--- src/rtl/tp_link_driver.sv ---
// tp_link_driver: clocked source for a two-phase dual-rail async link, one token per buffered word.
// Latency: a word pushed at edge E launches at E+1 from IDLE; next launch waits SYNC_STAGES+2 cycles plus ack delay.
// Backpressure: ready_o drops when the FIFO holds DEPTH words; the link is paced by the toggling ack_i.

// tp_link_fifo: generic word FIFO exposing its occupancy to the consumer.
// Latency: push at edge E is visible in o_count and o_pop_dat right after E.
// Backpressure: o_push_rdy low when full; i_pop_rdy must only be raised with o_count != 0.
module tp_link_fifo #(
    parameter int WIDTH = 1,
    parameter int DEPTH = 4
) (
    input  logic                       clk,
    input  logic                       rst,
    input  logic                       i_push_vld,
    input  logic [WIDTH-1:0]           i_push_dat,
    output logic                       o_push_rdy,
    input  logic                       i_pop_rdy,
    output logic [WIDTH-1:0]           o_pop_dat,
    output logic [$clog2(DEPTH):0]     o_count
);
    localparam int AW = $clog2(DEPTH);
    localparam logic [AW:0] FULL_CNT = (AW+1)'(DEPTH);

    logic [WIDTH-1:0] r_mem [DEPTH];
    logic [AW-1:0]    r_wptr;
    logic [AW-1:0]    r_rptr;
    logic [AW:0]      r_count;
    logic             w_push;

    assign o_push_rdy = (r_count != FULL_CNT);
    assign w_push     = i_push_vld & o_push_rdy;
    assign o_pop_dat  = r_mem[r_rptr];
    assign o_count    = r_count;

    // Storage array: written on accepted pushes, contents need no reset.
    always_ff @(posedge clk) begin
        if (w_push) begin
            r_mem[r_wptr] <= i_push_dat;
        end
    end

    // Pointers and occupancy; simultaneous push and pop leave the count unchanged.
    always_ff @(posedge clk or posedge rst) begin
        if (rst) begin
            r_wptr  <= '0;
            r_rptr  <= '0;
            r_count <= '0;
        end else begin
            if (w_push) begin
                r_wptr <= r_wptr + AW'(1);
            end
            if (i_pop_rdy) begin
                r_rptr <= r_rptr + AW'(1);
            end
            case ({w_push, i_pop_rdy})
                2'b10:   r_count <= r_count + (AW+1)'(1);
                2'b01:   r_count <= r_count - (AW+1)'(1);
                default: r_count <= r_count;
            endcase
        end
    end
endmodule

module tp_link_driver #(
    parameter int WIDTH       = 1,
    parameter int DEPTH       = 4,
    parameter int SYNC_STAGES = 2,
    parameter int TIMEOUT     = 0
) (
    input  logic                  clk,
    input  logic                  rst,
    input  logic [WIDTH-1:0]      data_i,
    input  logic                  valid_i,
    output logic                  ready_o,
    output logic [WIDTH-1:0][1:0] out,
    input  logic                  ack_i,
    output logic                  busy_o,
    output logic                  timeout_o,
    output logic                  proto_err_o
);
    localparam int TCW = (TIMEOUT < 1) ? 1 : $clog2(TIMEOUT + 1);
    localparam logic [TCW-1:0] TMAX = TCW'(TIMEOUT);
    localparam logic [TCW-1:0] TONE = TCW'(1);

    typedef enum logic {S_IDLE, S_WAIT_ACK} state_t;

    state_t                  r_state;
    state_t                  w_state_nxt;
    logic                    w_pop;
    logic [WIDTH-1:0]        w_head;
    logic [$clog2(DEPTH):0]  w_count;
    logic [WIDTH-1:0][1:0]   w_mask;
    logic [WIDTH-1:0][1:0]   r_rails;
    logic [SYNC_STAGES-1:0]  r_ack_sync;
    logic                    w_ack_s;
    logic                    r_phase;
    logic [TCW-1:0]          r_tcnt;
    logic                    r_timeout;
    logic                    r_proto_err;

    tp_link_fifo #(.WIDTH(WIDTH), .DEPTH(DEPTH)) u_fifo (
        .clk        (clk),
        .rst        (rst),
        .i_push_vld (valid_i),
        .i_push_dat (data_i),
        .o_push_rdy (ready_o),
        .i_pop_rdy  (w_pop),
        .o_pop_dat  (w_head),
        .o_count    (w_count)
    );

    // ack_i is asynchronous; only the last synchronizer flop is used by the logic.
    always_ff @(posedge clk or posedge rst) begin
        if (rst) begin
            r_ack_sync <= '0;
        end else begin
            r_ack_sync <= {r_ack_sync[SYNC_STAGES-2:0], ack_i};
        end
    end
    assign w_ack_s = r_ack_sync[SYNC_STAGES-1];

    // State register.
    always_ff @(posedge clk or posedge rst) begin
        if (rst) begin
            r_state <= S_IDLE;
        end else begin
            r_state <= w_state_nxt;
        end
    end

    // Next state and pop: launch from IDLE whenever a word is buffered, wait for ack to match phase.
    always_comb begin
        w_state_nxt = r_state;
        w_pop       = 1'b0;
        case (r_state)
            S_IDLE: begin
                if (w_count != '0) begin
                    w_pop       = 1'b1;
                    w_state_nxt = S_WAIT_ACK;
                end
            end
            S_WAIT_ACK: begin
                if (w_ack_s == r_phase) begin
                    w_state_nxt = S_IDLE;
                end
            end
            default: w_state_nxt = S_IDLE;
        endcase
    end

    // Toggle mask: bit value 1 toggles the true rail, 0 toggles the false rail.
    always_comb begin
        w_mask = '0;
        for (int b = 0; b < WIDTH; b++) begin
            w_mask[b] = w_head[b] ? 2'b10 : 2'b01;
        end
    end

    // Rails, phase, timeout counter and sticky flags.
    always_ff @(posedge clk or posedge rst) begin
        if (rst) begin
            r_rails     <= '0;
            r_phase     <= 1'b0;
            r_tcnt      <= '0;
            r_timeout   <= 1'b0;
            r_proto_err <= 1'b0;
        end else begin
            if (w_pop) begin
                r_rails <= r_rails ^ w_mask;
                r_phase <= ~r_phase;
                r_tcnt  <= '0;
            end
            // An ack edge with nothing outstanding is a receiver fault; launching continues.
            if ((r_state == S_IDLE) && (w_ack_s != r_phase)) begin
                r_proto_err <= 1'b1;
            end
            // Count waiting cycles, saturating at TIMEOUT; the flag sets when the count reaches it.
            if ((r_state == S_WAIT_ACK) && (w_ack_s != r_phase) && (r_tcnt != TMAX)) begin
                r_tcnt <= r_tcnt + TONE;
                if ((TIMEOUT != 0) && (r_tcnt == (TMAX - TONE))) begin
                    r_timeout <= 1'b1;
                end
            end
        end
    end

    assign out         = r_rails;
    assign busy_o      = (r_state == S_WAIT_ACK) | (w_count != '0);
    assign timeout_o   = r_timeout;
    assign proto_err_o = r_proto_err;
endmodule

--- config.mk ---
export PLATFORM = ihp-sg13g2
export DESIGN_NAME = tp_link_driver
export DESIGN_NICKNAME = d
export VERILOG_FILES = /design/src/rtl/tp_link_driver.sv
export SDC_FILE = /design/constraint.sdc
export NUM_CORES = 1
export LEC_CHECK = 0
export BUFFER_PORTS_ARGS = -buffer_cell sg13g2_buf_2
export CAP_MARGIN = 20
export CELL_PAD_IN_SITES_DETAIL_PLACEMENT = 0
export CELL_PAD_IN_SITES_GLOBAL_PLACEMENT = 1
export CORE_AREA = 20 20 83 86
export DETAILED_ROUTE_END_ITERATION = 8
export DIE_AREA = 0 0 103 106
export HOLD_SLACK_MARGIN = 0.12
export MAX_ROUTING_LAYER = Metal4
export PLACE_DENSITY_LB_ADDON = 0.15
export SETUP_SLACK_MARGIN = 0.02
export SLEW_MARGIN = 10
export SYNTH_ARGS = -nofsm -noshare
export SYNTH_HDL_FRONTEND = slang
export SYNTH_SLANG_ARGS = --single-unit
--- constraint.sdc ---
create_clock -name clk -period 1.2 [get_ports clk]
set_clock_uncertainty 0.05 [all_clocks]
set_input_delay 0.12 -clock clk [delete_from_list [all_inputs] [get_ports clk]]
set_output_delay 0.12 -clock clk [all_outputs]
set_load 0.01 [all_outputs]
--- ihp-sg13g2_excerpts/config.mk ---
# Excerpt of ihp-sg13g2/config.mk
# A value set with ?= is a default, which the design's own settings replace.
export DONT_USE_CELLS += \
sg13g2_lgcp_1 \
sg13g2_sighold \
sg13g2_slgcp_1 \
sg13g2_dfrbp_2
export CORE_MARGIN ?= 17.5
export PLACE_DENSITY ?= 0.65
export MIN_ROUTING_LAYER    ?= Metal2
export MAX_ROUTING_LAYER    ?= Metal5
--- ihp-sg13g2_excerpts/tech.lef ---
# Excerpt of ihp-sg13g2/lef/sg13g2_tech.lef
LAYER Metal2
  TYPE ROUTING ;
  DIRECTION VERTICAL ;
  PITCH 0.48 ;
  WIDTH 0.20 ;
END Metal2
LAYER Metal3
  TYPE ROUTING ;
  DIRECTION HORIZONTAL ;
  PITCH 0.42 ;
  WIDTH 0.20 ;
END Metal3
LAYER Metal4
  TYPE ROUTING ;
  DIRECTION VERTICAL ;
  PITCH 0.48 ;
  WIDTH 0.20 ;
END Metal4
LAYER Metal5
  TYPE ROUTING ;
  DIRECTION HORIZONTAL ;
  PITCH 0.42 ;
  WIDTH 0.20 ;
END Metal5
# Excerpt of ihp-sg13g2/lef/sg13g2_stdcell.lef
SITE CoreSite
  CLASS CORE ;
  SIZE 0.48 BY 3.78 ;
END CoreSite
--- ihp-sg13g2_excerpts/setRC.tcl ---
# Excerpt of ihp-sg13g2/setRC.tcl
# kohm/um and pF/um, for estimates until the routed wires are extracted.
set_layer_rc -layer Metal2 -resistance 2.53519E-03 -capacitance 1.69121E-04
set_layer_rc -layer Metal3 -resistance 1.54329E-03 -capacitance 1.82832E-04
set_layer_rc -layer Metal4 -resistance 6.31424E-04 -capacitance 1.66454E-04
set_layer_rc -layer Metal5 -resistance 6.84051E-04 -capacitance 8.57431E-05
set_wire_rc -signal -resistance 2.07259E-03 -capacitance 1.73072E-04
set_wire_rc -clock -resistance 2.48603E-03 -capacitance 1.44812E-04
--- ihp-sg13g2_excerpts/cells.lib ---
/* An excerpt, not the whole library; the values are those that the flow read. Cells: for some kinds
   of gate, the type with the most instances after synthesis of run 1. Some cells of the worst setup
   path after layout of run 1 are included. Delay tables are given for some arcs of that path, cut
   to the rows and columns near its slews and loads. Other cells, attributes and tables are omitted.
   */
/* ihp-sg13g2/lib/sg13g2_stdcell_typ_1p20V_25C.lib */
library (sg13g2_stdcell_typ_1p20V_25C) {
  delay_model : table_lookup;
  capacitive_load_unit (1,pf);
  leakage_power_unit : "1pW";
  time_unit : "1ns";
  voltage_unit : "1V";
  nom_temperature : 25;
  nom_voltage : 1.2;
  operating_conditions (sg13g2_stdcell_typ_1p20V_25C) {
    process : 1;
    temperature : 25;
    voltage : 1.2;
  }
  lu_table_template (TIMING_DELAY_7x7ds1) {
    variable_1 : input_net_transition;
    variable_2 : total_output_net_capacitance;
  }
  cell (sg13g2_buf_2) {
    area : 9.072;
    pin (X) {
      direction : "output";
      function : "A";
      timing () {
        related_pin : "A";
        timing_sense : positive_unate;
        timing_type : combinational;
        cell_fall (TIMING_DELAY_7x7ds1) {
          index_1 ("0.0186, 0.0966");
          index_2 ("0.001, 0.0468");
          values ( \
            "0.0610477, 0.122568", \
            "0.0973287, 0.160149" \
          );
        }
      }
    }
    pin (A) {
      direction : "input";
      capacitance : 0.00261926;
    }
  }
  cell (sg13g2_dfrbpq_1) {
    area : 48.9888;
    cell_leakage_power : 510.516;
    pin (Q) {
      direction : "output";
      function : "IQ";
      timing () {
        related_pin : "CLK";
        timing_sense : non_unate;
        timing_type : rising_edge;
        cell_fall (TIMING_DELAY_7x7ds1) {
          index_1 ("0.0186, 0.0966");
          index_2 ("0.039, 0.0648");
          values ( \
            "0.243731, 0.300859", \
            "0.281603, 0.338701" \
          );
        }
      }
    }
    pin (CLK) {
      direction : "input";
      capacitance : 0.00276968;
    }
    pin (D) {
      direction : "input";
      capacitance : 0.00141962;
    }
    pin (RESET_B) {
      direction : "input";
      capacitance : 0.00508666;
    }
    ff (IQ,IQN) {
      clear : "RESET_B'";
      clocked_on : "CLK";
      next_state : "D";
    }
  }
  cell (sg13g2_mux2_1) {
    area : 18.144;
    cell_leakage_power : 246.339;
    pin (X) {
      direction : "output";
      function : "(!S*A0)+(S*A1)";
    }
    pin (A0) {
      direction : "input";
      capacitance : 0.00278055;
    }
    pin (A1) {
      direction : "input";
      capacitance : 0.00288461;
    }
    pin (S) {
      direction : "input";
      capacitance : 0.00505031;
    }
  }
  cell (sg13g2_nand2b_1) {
    area : 9.072;
    pin (Y) {
      direction : "output";
      function : "!(!A_N*B)";
      timing () {
        related_pin : "B";
        timing_sense : negative_unate;
        timing_type : combinational;
        cell_fall (TIMING_DELAY_7x7ds1) {
          index_1 ("0.0966, 0.174");
          index_2 ("0.001, 0.0234");
          values ( \
            "0.0611691, 0.167966", \
            "0.0754259, 0.198831" \
          );
        }
      }
    }
    pin (A_N) {
      direction : "input";
      capacitance : 0.00224218;
    }
    pin (B) {
      direction : "input";
      capacitance : 0.00302537;
    }
  }
  cell (sg13g2_nor3_2) {
    area : 16.3296;
    pin (Y) {
      direction : "output";
      function : "!(A+B+C)";
      timing () {
        related_pin : "A";
        timing_sense : negative_unate;
        timing_type : combinational;
        cell_rise (TIMING_DELAY_7x7ds1) {
          index_1 ("0.0966, 0.174");
          index_2 ("0.001, 0.0468");
          values ( \
            "0.0948904, 0.301871", \
            "0.109775, 0.323608" \
          );
        }
      }
    }
    pin (A) {
      direction : "input";
      capacitance : 0.00575969;
    }
    pin (B) {
      direction : "input";
      capacitance : 0.0057518;
    }
    pin (C) {
      direction : "input";
      capacitance : 0.00557185;
    }
  }
  cell (sg13g2_xnor2_1) {
    area : 14.5152;
    cell_leakage_power : 194.767;
    pin (Y) {
      direction : "output";
      function : "!(A^B)";
    }
    pin (A) {
      direction : "input";
      capacitance : 0.00562179;
    }
    pin (B) {
      direction : "input";
      capacitance : 0.00508831;
    }
  }
}
== Cells and area after synthesis of run 1, for the excerpt's cell types ==
Cells by type
  dfrbpq_1: count 18, area 881.8 um^2
  mux2_1: count 5, area 90.7 um^2
  xnor2_1: count 5, area 72.6 um^2
  nor3_2: count 3, area 49.0 um^2
  buf_2: count 1, area 9.1 um^2
  nand2b_1: count 1, area 9.1 um^2
  other types (21): count 37, area 377.3 um^2
  all cells: count 70, area 1489.5 um^2

== Slew, load and delay along the final worst setup path of run 1 ==
Loads are pin plus wire capacitance. Wire resistance can move a delay away from a plain table lookup.
Start of the path
  path type: register to output
  clock arrival at the launching flip-flop: 0.1865 ns
Arc by arc
  dfrbpq_1: timing arc CLK->Q, edges rise->fall, input wire delay 0.0000 ns, slew at the input 0.0562 ns, fanout 8, load 0.0406 pF, arc delay 0.2649 ns, arrival at the output 0.4514 ns
  nor3_2: timing arc A->Y, edges fall->rise, input wire delay 0.0008 ns, slew at the input 0.1294 ns, fanout 3, load 0.0199 pF, arc delay 0.1876 ns, arrival at the output 0.6399 ns
  nand2b_1: timing arc B->Y, edges rise->fall, input wire delay 0.0002 ns, slew at the input 0.1598 ns, fanout 1, load 0.0039 pF, arc delay 0.0882 ns, arrival at the output 0.7283 ns
  buf_2: timing arc A->X, edges fall->fall, input wire delay 0.0000 ns, slew at the input 0.0512 ns, fanout 1, load 0.0132 pF, arc delay 0.0926 ns, arrival at the output 0.8209 ns
At the end point
  data arrival time: 0.8212 ns
  required time: 1.0300 ns
  slack: 0.2088 ns

==> results.sh, run 1 <==
export IMPL_post_cts_resized=0
export IMPL_drtPass1Iterations=3
export IMPL_p_leak_uw=0.137
export IMPL_crit_type="reg -> out"
export IMPL_place_hpwl_mm=1.50
export IMPL_synthTopCellsByArea="dfrbpq_1 (59%), mux2_1 (6.1%), xnor2_1 (4.9%), nor3_2 (3.3%), xor2_1 (2.9%)"
export IMPL_yosys_warnings=1
export IMPL_synth_area_leader_cell="dfrbpq_1"
export IMPL_place_congestion=0.591
export IMPL_fp_row_count=16
export IMPL_synth_compound_area_frac=0.0645
export IMPL_maxCapViolCount=0
export IMPL_grt_max_degree=9
export IMPL_cts_root_buf="buf_2"
export IMPL_drive_gt1_frac=0.253
export IMPL_cts_setup_buffers=0
export IMPL_worstHoldStart="valid_i"
export IMPL_synthXorXnorAreaFrac=0.0780
export IMPL_cts_tree="done"
export IMPL_p_total_uw=2090
export IMPL_slowest_stage="dfrbpq_1"
export IMPL_start_kind="register"
export IMPL_crit_family="simple AND/OR/NAND/NOR gates"
export IMPL_rsz0062_at_grt="no"
export IMPL_synth_simple_area_share=0.143
export IMPL_n_tap_cell=0
export IMPL_critPathMaxStageDelay_ns=0.26
export IMPL_fmax_ghz=1.01
export IMPL_numPortBuffers=9
export IMPL_start_util=0.395
export IMPL_crit_path_end_kind="primary output"
export IMPL_placed_area_mm2=0.00160
export IMPL_powerDensity_mw_per_mm2=1240
export IMPL_finalCriticalPeriod_ns=0.991
export IMPL_ir_drop_v=0.00684
export IMPL_antenna_left=0
export IMPL_clockBufferDepth=2
export IMPL_postSynthAreaPerCell_um2=21.3
export IMPL_cp_cell_sequence="nor3_2 -> nand2b_1 -> buf_2"
export IMPL_worstPathBufferInverterCount=1
export IMPL_io_pins=11
export IMPL_n_antenna_cell=0
export IMPL_drtIter0Drc=11
export IMPL_drt_vias_per_instance=5.63
export IMPL_cts_buffers=5
export IMPL_die_area_mm2=0.0109
export IMPL_clk_latency_ns=0.19
export IMPL_synth_top_area_share=0.592
export IMPL_wl_per_cell_um=23.0
export IMPL_antenna_found_initial=0
export IMPL_vias=512
export IMPL_synthFlopType="dfrbpq_1"
export IMPL_cts_sinks=18
export IMPL_design_area_mm2=0.00169
export IMPL_crit_start="u_fifo.o_count[2]$_DFFE_PP0P_"
export IMPL_setup_viol=0
export IMPL_maxSlewViolCount=0
export IMPL_first_global_vias=576
export IMPL_syn_cell_area_mm2=0.00149
export IMPL_ctsHtreeMaxLevel=2
export IMPL_cp_max_fo=8
export IMPL_hold_viol=0
export IMPL_crit_required_ns=1.03
export IMPL_grt_usage=0.0452
export IMPL_drc=0
export IMPL_area_delta_synth_final_pct=13.3
export IMPL_core_mm2=0.00377
export IMPL_pre_cts_slack_ns=0.279
export IMPL_fillerInstances=231
export IMPL_grt_pass1_wl_mm=3.50
export IMPL_ys_seq_area_frac=0.592
export IMPL_ys_ff_latch=18
export IMPL_gr_total_overflow=0
export IMPL_regToRegStartpoint="u_fifo.o_count[1]$_DFFE_PP0P_"
export IMPL_synthMuxAreaShare=0.0865
export IMPL_period_share=0.826
export IMPL_tightestPinTransition_ns=0.222
export IMPL_status="complete, no violations"
export IMPL_synth_comb_area_leader="simple AND/OR/NAND/NOR gates"
export IMPL_drv_fanout=0
export IMPL_postRouteWirelength_mm=2.09
export IMPL_synth_distinct_cells=27
export IMPL_fp_dieH_um=106
export IMPL_fin_tns_setup_ns=0
export IMPL_critPathArrivalTime_ns=0.82
export IMPL_postSynthCellCount=70
export IMPL_nNetsFinal=96
export IMPL_setup_slack_ns=0.209
export IMPL_path_clk_slew_ns=0.06
export IMPL_holdCritPathClass="in -> reg"
export IMPL_relSlewSlack=0.911
export IMPL_die_w_um=103
==> layout by cell type (no fill, tap or decap), types with 2 or more instances in the layout <==
cell,n
nor2b_1,2
nor3_2,3
nor2_1,2
a22oi_1,2
o21ai_1,4
xor2_1,3
nand2_1,5
inv_1,5
dlygate4sd3_1,2
nand3b_1,2
dfrbpq_1,18
tiehi,4
nor2_2,2
buf_2,14
mux2_1,5
xnor2_1,5
==> layer usage <==
layer | wire length [um] | global-route usage | vias up
Metal1 | - | - | 288
Metal2 | 1090 | 0.0818 | 222
Metal3 | 995 | 0.0513 | 2
Metal4 | 3 | 0 | 0
Metal5 | 0 | - | -
==> power by group <==
| part | internal [uW] | switching [uW] |
|---|---|---|
| registers | 1170 | 158 |
| clock network | 87.7 | 130 |
| logic | 320 | 231 |
==> worst register-to-register path: stages, from the launching register on <==
cell      delay, ns
dfrbpq_1       0.26
nor2_2         0.10
a21oi_2        0.12
nand3b_1       0.14
mux2_1         0.16
==> timing repair <==
item / CTS / global route
endpoints found under the setup margin: 0 / 0
hold buffers: 2 / 0
endpoints found under the hold margin: 5 / 0
==> cell type report <==
type                    count  area, um2  share of cell area
inverters                   4       23.6              0.0140
multi-input cells          44        553               0.328
clock inverters             2       10.9             0.00645
flip-flops and latches     18        882               0.523
tie cells                   5       36.3              0.0215
clock buffers               5       45.4              0.0269
repair buffers             13        136              0.0806
==> synth_stat cells (all sizes together) (2+ instances only) <==
cell and number:
dfrbpq 18, mux2 5, nand2 5, xnor2 5, inv 4, nor2 4
o21ai 4, nor3 3, xor2 3, a21oi 2, a22oi 2, buf 2
nand3b 2, nor2b 2
==> per-stage QoR <==
stage	hold WS, ns	utilization	std cells
2_1_floorplan	0.102	-	73
3_3_place_gp	0.135	0.424	82
3_5_place_dp	0.135	0.424	82
4_1_cts	0.121	0.447	91
5_1_grt	0.124	0.447	91
6_report	0.128	0.447	91
==> cells by family (layout without fill, tap and decap cells) <==
group / Yosys count / after routing
DFF: 18 / 18
other: 2 / 5
xor gates and xnor gates: 8 / 8
AOI/OAI and AO/OA: 9 / 9
muxes: 6 / 6
buffers and inverters: 6 / 24
and+or+nand+nor: 21 / 21
==> sequential cells by signal, summed over array words and instances, names as in the netlist <==
signal,flops
u_fifo.r_mem,4
u_fifo.o_count,3
out,2
r_ack_sync,2
u_fifo.r_rptr,2
u_fifo.r_wptr,2
proto_err_o,1
r_phase,1
r_state,1
==> path summary, 6_finish.rpt <==
kind | end | slack [ns] | depth (start not counted)
hold / removal | u_fifo.r_wptr[0]$_DFFE_PP0P_ | 0.13 | 4
setup / recovery | busy_o | 0.21 | 3
setup reg to reg | u_fifo.r_mem[1]$_DFFE_PP_ | 0.26 | 4
max in group asynchronous | u_fifo.r_rptr[1]$_DFFE_PP0P_ | 0.66 | 3
min in group asynchronous | r_state$_DFF_PP0_ | 0.26 | 2
hold reg to reg | r_ack_sync[1]$_DFF_PP0_ | 0.15 | 0
(Power assumes the default switching activity.)
==> inputs of run 2 (changes only) <==
- clock period: 1.2 -> 0.8 ns (I/O delays scaled with it)
==> run 2 against run 1 <==
Net effect:
- the run now ends with setup timing unresolved
- clock power grew 61%
- first-iteration DRC count is 18% lower
- routed wire length rose by 6.2%
- via count increased by 15%
- die area unchanged
- utilization is 6.2 points higher
- design area is 14% higher
- global-route usage did not move
- hold slack improved by 0.021 ns
- sequential cell count unchanged
- total power rose by 66%
==> results.sh, run 2 (synthesis gave the netlist of run 1 again) <==
export IMPL_status="finished with violations"
export IMPL_violations="setup timing"
export IMPL_start_util=0.395
export IMPL_fin_tns_setup_ns=-0.635
export IMPL_placed_area_mm2=0.00168
export IMPL_drc=0
export IMPL_p_leak_uw=0.127
export IMPL_core_mm2=0.00377
export IMPL_crit_start="u_fifo.o_count[2]$_DFFE_PP0P_"
export IMPL_grt_busiest_layer="Metal2"
export IMPL_postRouteWirelength_mm=2.22
export IMPL_grt_usage=0.0452
export IMPL_first_global_vias=641
export IMPL_grt_util_metal3=0.0550
export IMPL_drtIter0Drc=9
export IMPL_wl_metal2_mm=1.17
export IMPL_regToRegStartpoint="u_fifo.o_count[2]$_DFFE_PP0P_"
export IMPL_rsz0062_at_grt="yes"
export IMPL_area_delta_synth_final_pct=28.9
export IMPL_numPortBuffers=9
export IMPL_drive_gt1_frac=0.322
export IMPL_grtUsagemetal2=0.0768
export IMPL_whs_ns=0.149
export IMPL_die_w_um=103
export IMPL_fillerInstances=219
export IMPL_setup_viol=14
export IMPL_setup_slack_ns=-0.0742
export IMPL_grt_use_metal4=0
export IMPL_ctsHtreeMaxLevel=2
export IMPL_relSlewSlack=0.931
export IMPL_start_kind="register"
export IMPL_antenna_left=0
export IMPL_grt_max_degree=9
export IMPL_final_cell_mix="buf_2 (19), buf_1 (18), dfrbpq_1 (13)"
export IMPL_cts_sinks=18
export IMPL_cts_tree="done"
export IMPL_fp_row_count=16
export IMPL_maxCapViolCount=0
export IMPL_crit_type="reg -> reg"
export IMPL_mostFrequentLayoutCell="buf_2"
export IMPL_clk_latency_ns=0.19
export IMPL_cts_buffers=5
export IMPL_gr_total_overflow=0
export IMPL_place_hpwl_mm=1.60
export IMPL_io_pins=11
export IMPL_dp_cells=93
export IMPL_critPathArrivalTime_ns=0.91
export IMPL_instances_no_fill=115
export IMPL_drv_fanout=0
export IMPL_wl_per_cell_um=19.3
export IMPL_n_antenna_cell=0
export IMPL_hold_viol=0
export IMPL_fp_dieH_um=106
export IMPL_largest_reg_flops=4
export IMPL_path_clk_slew_ns=0.07
export IMPL_drtPass1Iterations=2
export IMPL_regMostFlops="u_fifo.r_mem"
export IMPL_crit_path_end_kind="register"
export IMPL_n_tap_cell=0
export IMPL_nNetsFinal=119
export IMPL_holdCritPathClass="reg -> reg"
export IMPL_die_area_mm2=0.0109
export IMPL_tightestPinTransition_ns=0.173
export IMPL_finalCriticalPeriod_ns=0.874
export IMPL_cts_root_buf="buf_2"
export IMPL_crit_required_ns=0.84
export IMPL_powerDensity_mw_per_mm2=1810
export IMPL_design_area_mm2=0.00192
export IMPL_vias=588
export IMPL_clockBufferDepth=2
export IMPL_maxSlewViolCount=0
export IMPL_fmax_ghz=1.14
export IMPL_worstHoldStart="r_ack_sync[0]$_DFF_PP0_"
export IMPL_antenna_found_initial=0
export IMPL_place_congestion=0.591
export IMPL_ir_drop_v=0.0152
export IMPL_cp_max_fo=3
export IMPL_period_share=1.09
export IMPL_grt_pass1_wl_mm=3.64
export IMPL_route_metal3_wl_mm=1.05
export IMPL_wl_metal4_um=0
export IMPL_drt_vias_per_instance=5.11
## run 2: worst max-delay path, stage by stage (launching register included)
cell and delay (ns):
dfrbpq_2 0.20, buf_1 0.07, buf_1 0.07, a21o_2 0.15
nor3_2 0.08, mux2_1 0.17
## run 2: final timing paths
check | endpoint | slack (ns) | cells past startpoint
hold / removal | r_ack_sync[1]$_DFF_PP0_ | 0.15 | 0
setup / recovery | u_fifo.r_mem[0]$_DFFE_PP_ | -0.07 | 5
setup reg to reg | u_fifo.r_mem[0]$_DFFE_PP_ | -0.07 | 5
hold reg to reg | r_ack_sync[1]$_DFF_PP0_ | 0.15 | 0
min in group asynchronous | r_state$_DFF_PP0_ | 0.20 | 3
max in group asynchronous | out[1]$_DFFE_PP0P_ | 0.43 | 3
## run 2: through the flow
stage / setup WS (ns) / utilization / total power, uW
6_report: -0.0742 / 0.509 / 3470
2_1_floorplan: -0.00858 / - / 2640
4_1_cts: -0.102 / 0.494 / 3400
5_1_grt: -0.136 / 0.509 / 3680
3_5_place_dp: -0.0206 / 0.445 / 2950
3_3_place_gp: -0.00292 / 0.445 / 2930
## run 2: cell type report
| type | count | area, um2 | share of cell area |
|---|---|---|---|
| flip-flops and latches | 18 | 891 | 0.464 |
| multi-input cells | 44 | 566 | 0.295 |
| repair buffers | 36 | 339 | 0.177 |
| clock buffers | 6 | 52.6 | 0.0274 |
| tie cells | 5 | 36.3 | 0.0189 |
| inverters | 4 | 23.6 | 0.0123 |
| clock inverters | 2 | 10.9 | 0.00567 |
## run 2: layer usage
layer / up-vias / share of wire
Metal5: - / 0
Metal4: 0 / 0
Metal3: 0 / 0.47
Metal2: 256 / 0.53
Metal1: 332 / -
## run 2: where the power goes
part	internal [uW]	switching (uW)
clock network	146	206
registers	1770	193
logic	676	482
total	2590	881
## run 2: repair_timing
action	CTS	global route
pin swaps	6	6
setup buffers	5	7
hold buffers	4	0
setup endpoints to repair	12	14
endpoints found under the hold margin	7	0
gates resized for setup	7	4
==> inputs of run 3 (changes only) <==
- CORE_AREA: 20 20 83 86 -> 18 18 81 84
- CTS_BUF_LIST: unset -> sg13g2_buf_8
- DIE_AREA: 0 0 103 106 -> 0 0 99 102
==> run 3 against run 2 <==
Net effect:
- the flow still finishes with violations (setup timing)
- combinational power fell by 12%
- register-to-register slack improved by 0.04 ns
- sequential power about the same
- setup slack improved by 0.044 ns
- utilization shrank 3.4 points
- sequential share of layout area is 0.35 points higher
- critical endpoint unchanged
- global-route usage shrank 0.20 points
==> results.sh, run 3 (synthesis gave the netlist of run 1 again) <==
export IMPL_clk_latency_ns=0.14
export IMPL_drive_gt1_frac=0.264
export IMPL_grt_pass1_wl_mm=3.30
export IMPL_crit_type="reg -> reg"
export IMPL_place_hpwl_mm=1.51
export IMPL_start_kind="register"
export IMPL_drc=0
export IMPL_setup_slack_ns=-0.0303
export IMPL_grt_usage=0.0432
export IMPL_slowest_stage="dfrbpq_2"
export IMPL_drtIter0Drc=11
export IMPL_fin_tns_setup_ns=-0.0453
export IMPL_antenna_left=0
export IMPL_gr_total_overflow=0
export IMPL_wl_per_cell_um=18.3
export IMPL_hold_path_end="r_ack_sync[1]$_DFF_PP0_"
export IMPL_crit_start="u_fifo.o_count[0]$_DFFE_PP0P_"
export IMPL_cts_buffers=5
export IMPL_die_area_mm2=0.0101
export IMPL_hold_depth=0
export IMPL_n_tap_cell=0
export IMPL_numPortBuffers=9
export IMPL_drv_fanout=0
export IMPL_cts_tree="done"
export IMPL_wl_metal2_mm=1.12
export IMPL_reg2reg_slack_ns=-0.03
export IMPL_critPathArrivalTime_ns=0.80
export IMPL_whs_ns=0.142
export IMPL_fp_dieH_um=102
export IMPL_crit_path_end_kind="register"
export IMPL_vias=542
export IMPL_fp_row_count=17
export IMPL_rsz0062_at_grt="yes"
export IMPL_finalCriticalPeriod_ns=0.830
export IMPL_path_clk_slew_ns=0.03
export IMPL_core_mm2=0.00401
export IMPL_route_metal3_wl_um=886
export IMPL_p_leak_uw=0.141
export IMPL_critPathMaxStageDelay_ns=0.20
export IMPL_cp_max_fo=4
export IMPL_ctsHtreeMaxLevel=2
export IMPL_cts_sinks=18
export IMPL_holdCritPathClass="reg -> reg"
export IMPL_ir_drop_v=0.0129
export IMPL_fmax_ghz=1.20
export IMPL_violations="setup timing"
export IMPL_drtPass1Iterations=4
export IMPL_start_util=0.371
export IMPL_fillerInstances=250
export IMPL_clockBufferDepth=2
export IMPL_regToRegStartpoint="u_fifo.o_count[0]$_DFFE_PP0P_"
export IMPL_relSlewSlack=0.933
export IMPL_grt_max_degree=9
export IMPL_pre_cts_slack_ns=-0.0324
export IMPL_wl_metal4_um=10
export IMPL_status="finished with violations"
export IMPL_worstRegToRegCells=4
export IMPL_crit_required_ns=0.77
export IMPL_cts_root_buf="buf_8"
export IMPL_area_delta_synth_final_pct=27.6
export IMPL_maxCapViolCount=0
export IMPL_tightestPinTransition_ns=0.169
export IMPL_maxSlewViolCount=0
export IMPL_largest_reg_flops=4
export IMPL_hold_viol=0
export IMPL_die_w_um=99
export IMPL_p_total_uw=3700
export IMPL_powerDensity_mw_per_mm2=1940
export IMPL_antenna_found_initial=0
export IMPL_io_pins=11
export IMPL_multi_input_area_um2=555
export IMPL_cp_cell_sequence="nor2_2 -> a21o_2 -> nor3_2 -> mux2_1"
export IMPL_period_share=1.04
export IMPL_regMostFlops="u_fifo.r_mem"
export IMPL_final_cell_mix="buf_1 (18), dfrbpq_1 (14), buf_2 (11)"
export IMPL_nNetsFinal=114
export IMPL_drt_vias_per_instance=4.93
export IMPL_place_congestion=0.564
export IMPL_regArea_um2=889
export IMPL_first_global_vias=587
export IMPL_n_antenna_cell=0
export IMPL_setup_viol=4
export IMPL_postRouteWirelength_mm=2.01
export IMPL_mostFrequentLayoutCell="buf_1"
export IMPL_worstHoldStart="r_ack_sync[0]$_DFF_PP0_"
export IMPL_r2r_end="u_fifo.r_mem[0]$_DFFE_PP_"
run 3: changes by cell type in the layout (fill, tap and decap cells not counted), sizes merged:
cell	before	now
inv	6	7
buf	38	34
dlygate4sd3	4	2
run 3: stage by stage:
| stage | cells | cell area, um2 | util |
|---|---|---|---|
| floorplan | 73 | 1520 | - |
| global placement | 94 | 1690 | 0.420 |
| detailed placement | 94 | 1690 | 0.420 |
| CTS | 107 | 1880 | 0.469 |
| global route | 110 | 1900 | 0.474 |
| finish | 110 | 1900 | 0.474 |
run 3: power breakdown:
part / switching, uW / internal [uW] / total, uW
Sequential: 192 / 1780 / 1970
Clock: 240 / 471 / 711
Combinational: 421 / 598 / 1020
run 3: worst max path at each step:
| stage | cells after the start | slack, ns | endpoint |
|---|---|---|---|
| global placement | 4 | -0.0005 | u_fifo.r_mem[0]$_DFFE_PP_ |
| finish | 4 | -0.03 | u_fifo.r_mem[0]$_DFFE_PP_ |
| detailed placement | 4 | -0.03 | u_fifo.r_mem[0]$_DFFE_PP_ |
| CTS | 4 | -0.05 | busy_o |
| floorplan | 4 | -0.009 | u_fifo.r_mem[0]$_DFFE_PP_ |
| global route | 4 | -0.07 | busy_o |
run 3: critical path: cells and delay by family (launching register included):
kind / cells / cell delay [ns]
AO/OA/AOI/OAI: 1 / 0.14
multiplexers: 1 / 0.17
flip-flops: 1 / 0.20
AND/OR/NAND/NOR: 2 / 0.15
run 3: repair_timing:
| action | in CTS | in global routing |
|---|---|---|
| resized for setup | 3 | 0 |
| endpoints found under the hold margin | 5 | 0 |
| pin swaps | 8 | 5 |
| hold buffers | 2 | 0 |
| setup buffers | 3 | 3 |
| endpoints found under the setup margin | 12 | 13 |
run 3: cell type report:
class	instances	share of cell area
sequential	18	0.468
multi-input combinational	44	0.292
timing repair buffer	31	0.138
clock buffer	5	0.0620
tie	5	0.0191
inverter	4	0.0124
clock inverter	3	0.00859
run 3: per-layer routing:
layer,part of all wire,track usage
Metal2,0.55,0.0776
Metal3,0.44,0.0502
Metal4,0.0050,0
Metal5,0,-
